[config.mk]
export PLATFORM = asap7
export DESIGN_NAME = z80_mem_responder
export DESIGN_NICKNAME = d
export VERILOG_FILES = /design/src/rtl/z80_pkg.sv /design/src/rtl/z80_wait_ctr.sv /design/src/rtl/z80_mem_responder.sv
export SDC_FILE = /design/constraint.sdc
export NUM_CORES = 1
export LEC_CHECK = 0
export BUFFER_PORTS_ARGS = -buffer_cell BUFx4_ASAP7_75t_R
export CAP_MARGIN = 5
export CORE_UTILIZATION = 53
export CORNER = TC
export DETAILED_ROUTE_END_ITERATION = 16
export PLACE_DENSITY_LB_ADDON = 0.2
export SETUP_SLACK_MARGIN = 40.0
export SYNTH_ARGS = -nofsm -noshare
export SYNTH_HDL_FRONTEND = slang
export SYNTH_HIERARCHICAL = 1
export SYNTH_MINIMUM_KEEP_SIZE = 0
export SYNTH_SLANG_ARGS = --single-unit
export TNS_END_PERCENT = 5
[constraint.sdc]
# times in ps, capacitances in fF
create_clock -name clk -period 335 [get_ports clk]
set_input_delay 67 -clock clk [delete_from_list [all_inputs] [get_ports clk]]
set_output_delay 67 -clock clk [all_outputs]
set_load 5 [all_outputs]
[src/rtl/z80_pkg.sv]
// Shared types for the Z80 memory responder: FSM state encoding and wait-counter width.
package z80_pkg;

    localparam int WAIT_CTR_W = 4;

    typedef logic [WAIT_CTR_W-1:0] wait_cnt_t;

    typedef enum logic [2:0] {
        ST_IDLE     = 3'd0,
        ST_RD_ISSUE = 3'd1,
        ST_RD_WAIT  = 3'd2,
        ST_RD_DRIVE = 3'd3,
        ST_WR_ISSUE = 3'd4,
        ST_WR_WAIT  = 3'd5,
        ST_WR_HOLD  = 3'd6
    } mem_resp_state_t;

endpackage

[src/rtl/z80_wait_ctr.sv]
// Wait-state countdown: loads a cycle count, decrements to zero and stops there.
module z80_wait_ctr
    import z80_pkg::*;
(
    input  logic      clk,
    input  logic      rst_L,
    input  logic      load,
    input  logic      clear,
    input  wait_cnt_t load_val,
    output wait_cnt_t count,
    output logic      zero
);

    wait_cnt_t count_reg;

    always_ff @(posedge clk or negedge rst_L) begin
        if (!rst_L) begin
            count_reg <= '0;
        end else if (clear) begin
            count_reg <= '0;
        end else if (load) begin
            count_reg <= load_val;
        end else if (count_reg != '0) begin
            count_reg <= count_reg - 1'b1;
        end
    end

    assign count = count_reg;
    assign zero  = (count_reg == '0);

endmodule

[src/rtl/z80_mem_responder.sv]
// Z80 bus slave that turns MREQ/RD/WR cycles into single-cycle RAM strobes,
// stretching the CPU with WAIT_L and driving registered read data back.
module z80_mem_responder
    import z80_pkg::*;
#(
    parameter int WAIT_STATES = 1
) (
    input  logic        clk,
    input  logic        rst_L,
    input  logic        MREQ_L,
    input  logic        RD_L,
    input  logic        WR_L,
    input  logic        RFSH_L,
    input  logic [15:0] addr,
    input  logic [7:0]  data_in,
    output logic [7:0]  data_out,
    output logic        data_oe,
    output logic        WAIT_L,
    output logic [15:0] mem_addr,
    output logic [7:0]  mem_wdata,
    output logic        mem_re,
    output logic        mem_we,
    input  logic [7:0]  mem_rdata,
    output logic        bus_err
);

    localparam wait_cnt_t WS_LOAD = wait_cnt_t'(WAIT_STATES);

    mem_resp_state_t state_reg, state_next;
    logic            armed_reg;
    logic            rd_cap_reg;
    logic            wait_l_reg, wait_l_next;
    logic            data_oe_reg;
    logic [7:0]      data_out_reg;
    logic [15:0]     mem_addr_reg;
    logic [7:0]      mem_wdata_reg;
    logic            mem_re_reg, mem_we_reg, bus_err_reg;

    logic      accept_rd, accept_wr, flag_err;
    logic      cpu_rd, cpu_wr, cpu_err, strobes_idle, rd_live, wr_live;
    logic      ctr_load, ctr_clear, ctr_zero, ctr_last, in_countdown;
    wait_cnt_t ctr_count;

    assign cpu_rd       = !MREQ_L && !RD_L &&  WR_L && RFSH_L;
    assign cpu_wr       = !MREQ_L && !WR_L &&  RD_L && RFSH_L;
    assign cpu_err      = !MREQ_L && !RD_L && !WR_L && RFSH_L;
    assign strobes_idle = MREQ_L || (RD_L && WR_L);
    assign rd_live      = !MREQ_L && !RD_L;
    assign wr_live      = !MREQ_L && !WR_L;

    // Count still shows the pre-edge value, so <=1 means "zero after this edge".
    assign ctr_last     = ctr_zero || (ctr_count == wait_cnt_t'(1));
    assign in_countdown = (state_reg == ST_RD_ISSUE) || (state_reg == ST_RD_WAIT) ||
                          (state_reg == ST_WR_ISSUE) || (state_reg == ST_WR_WAIT);

    always_comb begin
        state_next = state_reg;
        accept_rd  = 1'b0;
        accept_wr  = 1'b0;
        flag_err   = 1'b0;
        case (state_reg)
            ST_IDLE: begin
                if (armed_reg) begin
                    if (cpu_rd) begin
                        state_next = ST_RD_ISSUE;
                        accept_rd  = 1'b1;
                    end else if (cpu_wr) begin
                        state_next = ST_WR_ISSUE;
                        accept_wr  = 1'b1;
                    end else if (cpu_err) begin
                        flag_err   = 1'b1;
                    end
                end
            end
            ST_RD_ISSUE: state_next = rd_live ? ST_RD_WAIT : ST_IDLE;
            ST_RD_WAIT: begin
                if (!rd_live)      state_next = ST_IDLE;
                else if (ctr_last) state_next = ST_RD_DRIVE;
            end
            ST_RD_DRIVE: if (!rd_live) state_next = ST_IDLE;
            ST_WR_ISSUE, ST_WR_WAIT: begin
                if (!wr_live)      state_next = ST_IDLE;
                else if (ctr_last) state_next = ST_WR_HOLD;
                else               state_next = ST_WR_WAIT;
            end
            ST_WR_HOLD: if (!wr_live) state_next = ST_IDLE;
            default: state_next = ST_IDLE;
        endcase
    end

    always_comb begin
        wait_l_next = 1'b1;
        if (accept_rd || accept_wr) begin
            wait_l_next = (WS_LOAD == '0);
        end else if (in_countdown && state_next != ST_IDLE) begin
            wait_l_next = ctr_last;
        end
    end

    assign ctr_load  = accept_rd || accept_wr;
    assign ctr_clear = (state_reg != ST_IDLE) && (state_next == ST_IDLE);

    z80_wait_ctr u_wait_ctr (
        .clk      (clk),
        .rst_L    (rst_L),
        .load     (ctr_load),
        .clear    (ctr_clear),
        .load_val (WS_LOAD),
        .count    (ctr_count),
        .zero     (ctr_zero)
    );

    always_ff @(posedge clk or negedge rst_L) begin
        if (!rst_L) begin
            state_reg     <= ST_IDLE;
            armed_reg     <= 1'b0;
            rd_cap_reg    <= 1'b0;
            wait_l_reg    <= 1'b1;
            data_oe_reg   <= 1'b0;
            data_out_reg  <= '0;
            mem_addr_reg  <= '0;
            mem_wdata_reg <= '0;
            mem_re_reg    <= 1'b0;
            mem_we_reg    <= 1'b0;
            bus_err_reg   <= 1'b0;
        end else begin
            state_reg   <= state_next;
            wait_l_reg  <= wait_l_next;
            data_oe_reg <= (state_next == ST_RD_DRIVE);
            mem_re_reg  <= accept_rd;
            mem_we_reg  <= accept_wr;
            bus_err_reg <= flag_err;
            // RAM data is valid only in the cycle after mem_re: the first RD_WAIT edge.
            rd_cap_reg  <= (state_reg == ST_RD_ISSUE);
            if (state_reg == ST_RD_WAIT && rd_cap_reg) begin
                data_out_reg <= mem_rdata;
            end
            if (accept_rd || accept_wr) begin
                mem_addr_reg <= addr;
            end
            if (accept_wr) begin
                mem_wdata_reg <= data_in;
            end
            // Re-arm only after an idle cycle with strobes released, so held strobes never re-trigger.
            if (accept_rd || accept_wr || flag_err) begin
                armed_reg <= 1'b0;
            end else if (state_reg == ST_IDLE && strobes_idle) begin
                armed_reg <= 1'b1;
            end
        end
    end

    assign data_out  = data_out_reg;
    assign data_oe   = data_oe_reg;
    assign WAIT_L    = wait_l_reg;
    assign mem_addr  = mem_addr_reg;
    assign mem_wdata = mem_wdata_reg;
    assign mem_re    = mem_re_reg;
    assign mem_we    = mem_we_reg;
    assign bus_err   = bus_err_reg;

endmodule

==> impl_metrics.tcl <==
set metrics [dict create \
    fin_skew_ps 6.18 \
    dieArea_sq_um 98.3 \
    syn_area_sq_um 33.2 \
    layout_commonest_cell "BUFx4" \
    vias 2311 \
    critPathRequiredTime_ps 375 \
    grt_max_degree 47 \
    ant_nets 0 \
    gp_congestion 0.490 \
    combPwrFrac 0.501 \
    outcome "finished, final reports clean" \
    fp.dieW_microns 9.92 \
    finalCriticalPeriod_ps 291 \
    synthArstFlopShare 1.00 \
    root_buffer "BUFx2" \
    seq_area_frac_synth 0.525 \
    finalHoldViolations 0 \
    num_rows 29 \
    synth-main-ff-cell "DFFASRHQNx1" \
    cp.arrival_ps 331 \
    ys_warn_count 33 \
    design.core.area_sq_um 61.7 \
    cts_hold_buffers 0 \
    setup_viol 0 \
    path_class "flip-flop to flip-flop" \
    cap_violations 0 \
    dp.final_hpwl_microns 443 \
    hp-class "input port to async pin" \
    p_clk_frac 0.140 \
    wirelength_microns 583 \
    largest_reg_flops 16 \
    fin_ws_ps 44.2 \
    grt_pass1_vias 2265 \
    ys_types 33 \
    grt_first_pass_wirelength_microns 970 \
    nets 393 \
    avgSynthCellArea_sq_um 0.144 \
    ys_top_cells_by_area "DFFASRHQNx1 53%, INVx1 6.8%, AO21x2 5.2%, AND2x2 4.5%, NOR2x1 4.0%" \
    ys_seq_elements 46 \
    cts_max_path_buffers 2 \
    p_int_mw 0.376 \
    fin_tns_setup_ps 0 \
    vias_per_cell 5.58 \
    hold_ws_ps 16.7 \
    cts_made_buffers 5 \
    numPortBuffers 74 \
    final.period_utilization 0.868 \
    fmax_ghz 3.44 \
    slew_headroom 0.573 \
    drt_iter0_drc 90 \
    placed_cells 402 \
    p_per_area_mw_per_mm2 13700 \
    htreeDepth 2 \
    final_cell_mix "74 x BUFx4, 51 x INVx1, 47 x TIEHIx1" \
    tritoncts "done" \
    synth_top_area_cell "DFFASRHQNx1" \
    grt_overflow 0 \
    layoutNonFillerInstCount 414 \
    num_antenna_cells 0 \
    swShare 0.388 \
    slew_viol_final 0 \
    end_kind "flip-flop" \
    insertion_delay_ps 57 \
    drc 0 \
    start_util 0.538 \
    peakVddDrop_mv 3.02 \
    syn_inst 231 \
    rsz0062_at_grt "yes" \
    wl_per_cell_microns 1.41 \
    yosys.area.top_type_share 0.525 \
    critPathLaunchType "flip-flop" \
    fp.dieH_microns 9.92 \
    dr.pass1.iters 2 \
    grt.total_usage 0.0757 \
    power_leakage_nw 33.8 \
    area_delta_synth_final_pct 34.8 \
    post-place-ws_ps 35.8 \
    clkTransAtPathRegs_ps 45 \
    p_sw_mw 0.238 \
    cts_sinks 46 \
    pwr-share-seq 0.360 \
    io_pins 75 \
    worst_slew_pin_slew_ps 137 \
    critical_path.max_fanout 28 \
    drive_above_1_share 0.416 \
]
## synth_stat cells, drive strengths merged (2+ instances only)
| cell | n |
|---|---|
| BUF | 10 |
| DFFASRHQN | 46 |
| OA21 | 11 |
| OR4 | 2 |
| AND3 | 5 |
| INV | 53 |
| AND5 | 3 |
| AND4 | 3 |
| TIEHI | 2 |
| AO32 | 3 |
| NAND3 | 2 |
| AO21 | 29 |
| AOI21 | 4 |
| AND2 | 19 |
| NAND2 | 14 |
| XOR2 | 2 |
| NOR2 | 15 |
## cell families (layout without fill, tap and decap cells)
logic type | after synthesis | in the layout | share of synthesized area
flip-flops | 46 | 46 | 0.525
AO/OA/AOI/OAI | 50 | 50 | 0.157
buffers and inverters | 63 | 141 | 0.106
XOR/XNOR | 3 | 3 | 0.0145
AND/OR/NAND/NOR | 66 | 66 | 0.193
other | 3 | 50 | 0.00395
## cell type report
class,instances,area (sq um)
Clock buffer,6,0.569
Clock inverter,2,0.190
Fill cell,343,17.0
Inverter,53,2.38
Multi-Input combinational cell,119,12.2
Sequential cell,46,17.4
Tap cell,58,1.69
Tie cell,50,2.19
Timing Repair Buffer,80,8.08
## critical path, cell delays in order, from the launching register on
cell and delay (ps):
DFFASRHQNx1 75, AND2x4 28, AND4x2 43, AND3x4 50
INVx2 19, AO21x2 33, NOR2x1 13
## path summary, 6_finish.rpt
check	end	slack (ps)	from	depth (start not counted)
setup / recovery	u_wait_ctr/count[0]	44	state_reg[2]	6
hold / removal	mem_wdata[4]	17	rst_L	1
setup reg to reg	u_wait_ctr/count[0]	44	state_reg[2]	6
hold reg to reg	data_out[7]	67	data_out[7]	2
max in group asynchronous	WAIT_L	247	rst_L	1
min in group clk	mem_wdata[5]	29	data_in[5]	2
## repair_timing
item                                    in CTS  in global routing
setup buffers                                2                  2
endpoints found under the setup margin       3                  3
gates resized for setup                      0                  1
pin swaps                                    0                  1
## metal layers
layer / vias to the layer above / GRT usage / routed length [microns]
M7: - / 0 / 0
M6: 0 / 0 / 0
M5: 0 / 0.0397 / 44
M4: 51 / 0.0244 / 44
M3: 120 / 0.157 / 285
M2: 1230 / 0.151 / 208
M1: 910 / - / -
## power by group through the flow
stage	registers, mW	clock network, mW	logic, mW
after global placement	0.226	0	0.300
final	0.221	0.0858	0.307
after detailed placement	0.227	0	0.301
after floorplan	0.225	0	0.212
after global routing	0.223	0.0915	0.320
after CTS	0.221	0.0869	0.303
## per-stage QoR
step | power [mW] | instance area, sq um | utilization
floorplan | 0.436 | 35.5 | -
global placement | 0.526 | 43.5 | 0.705
detailed placement | 0.528 | 43.5 | 0.705
CTS | 0.611 | 44.5 | 0.720
global route | 0.635 | 44.8 | 0.725
finish | 0.614 | 44.8 | 0.725
(Power assumes the default switching activity.)
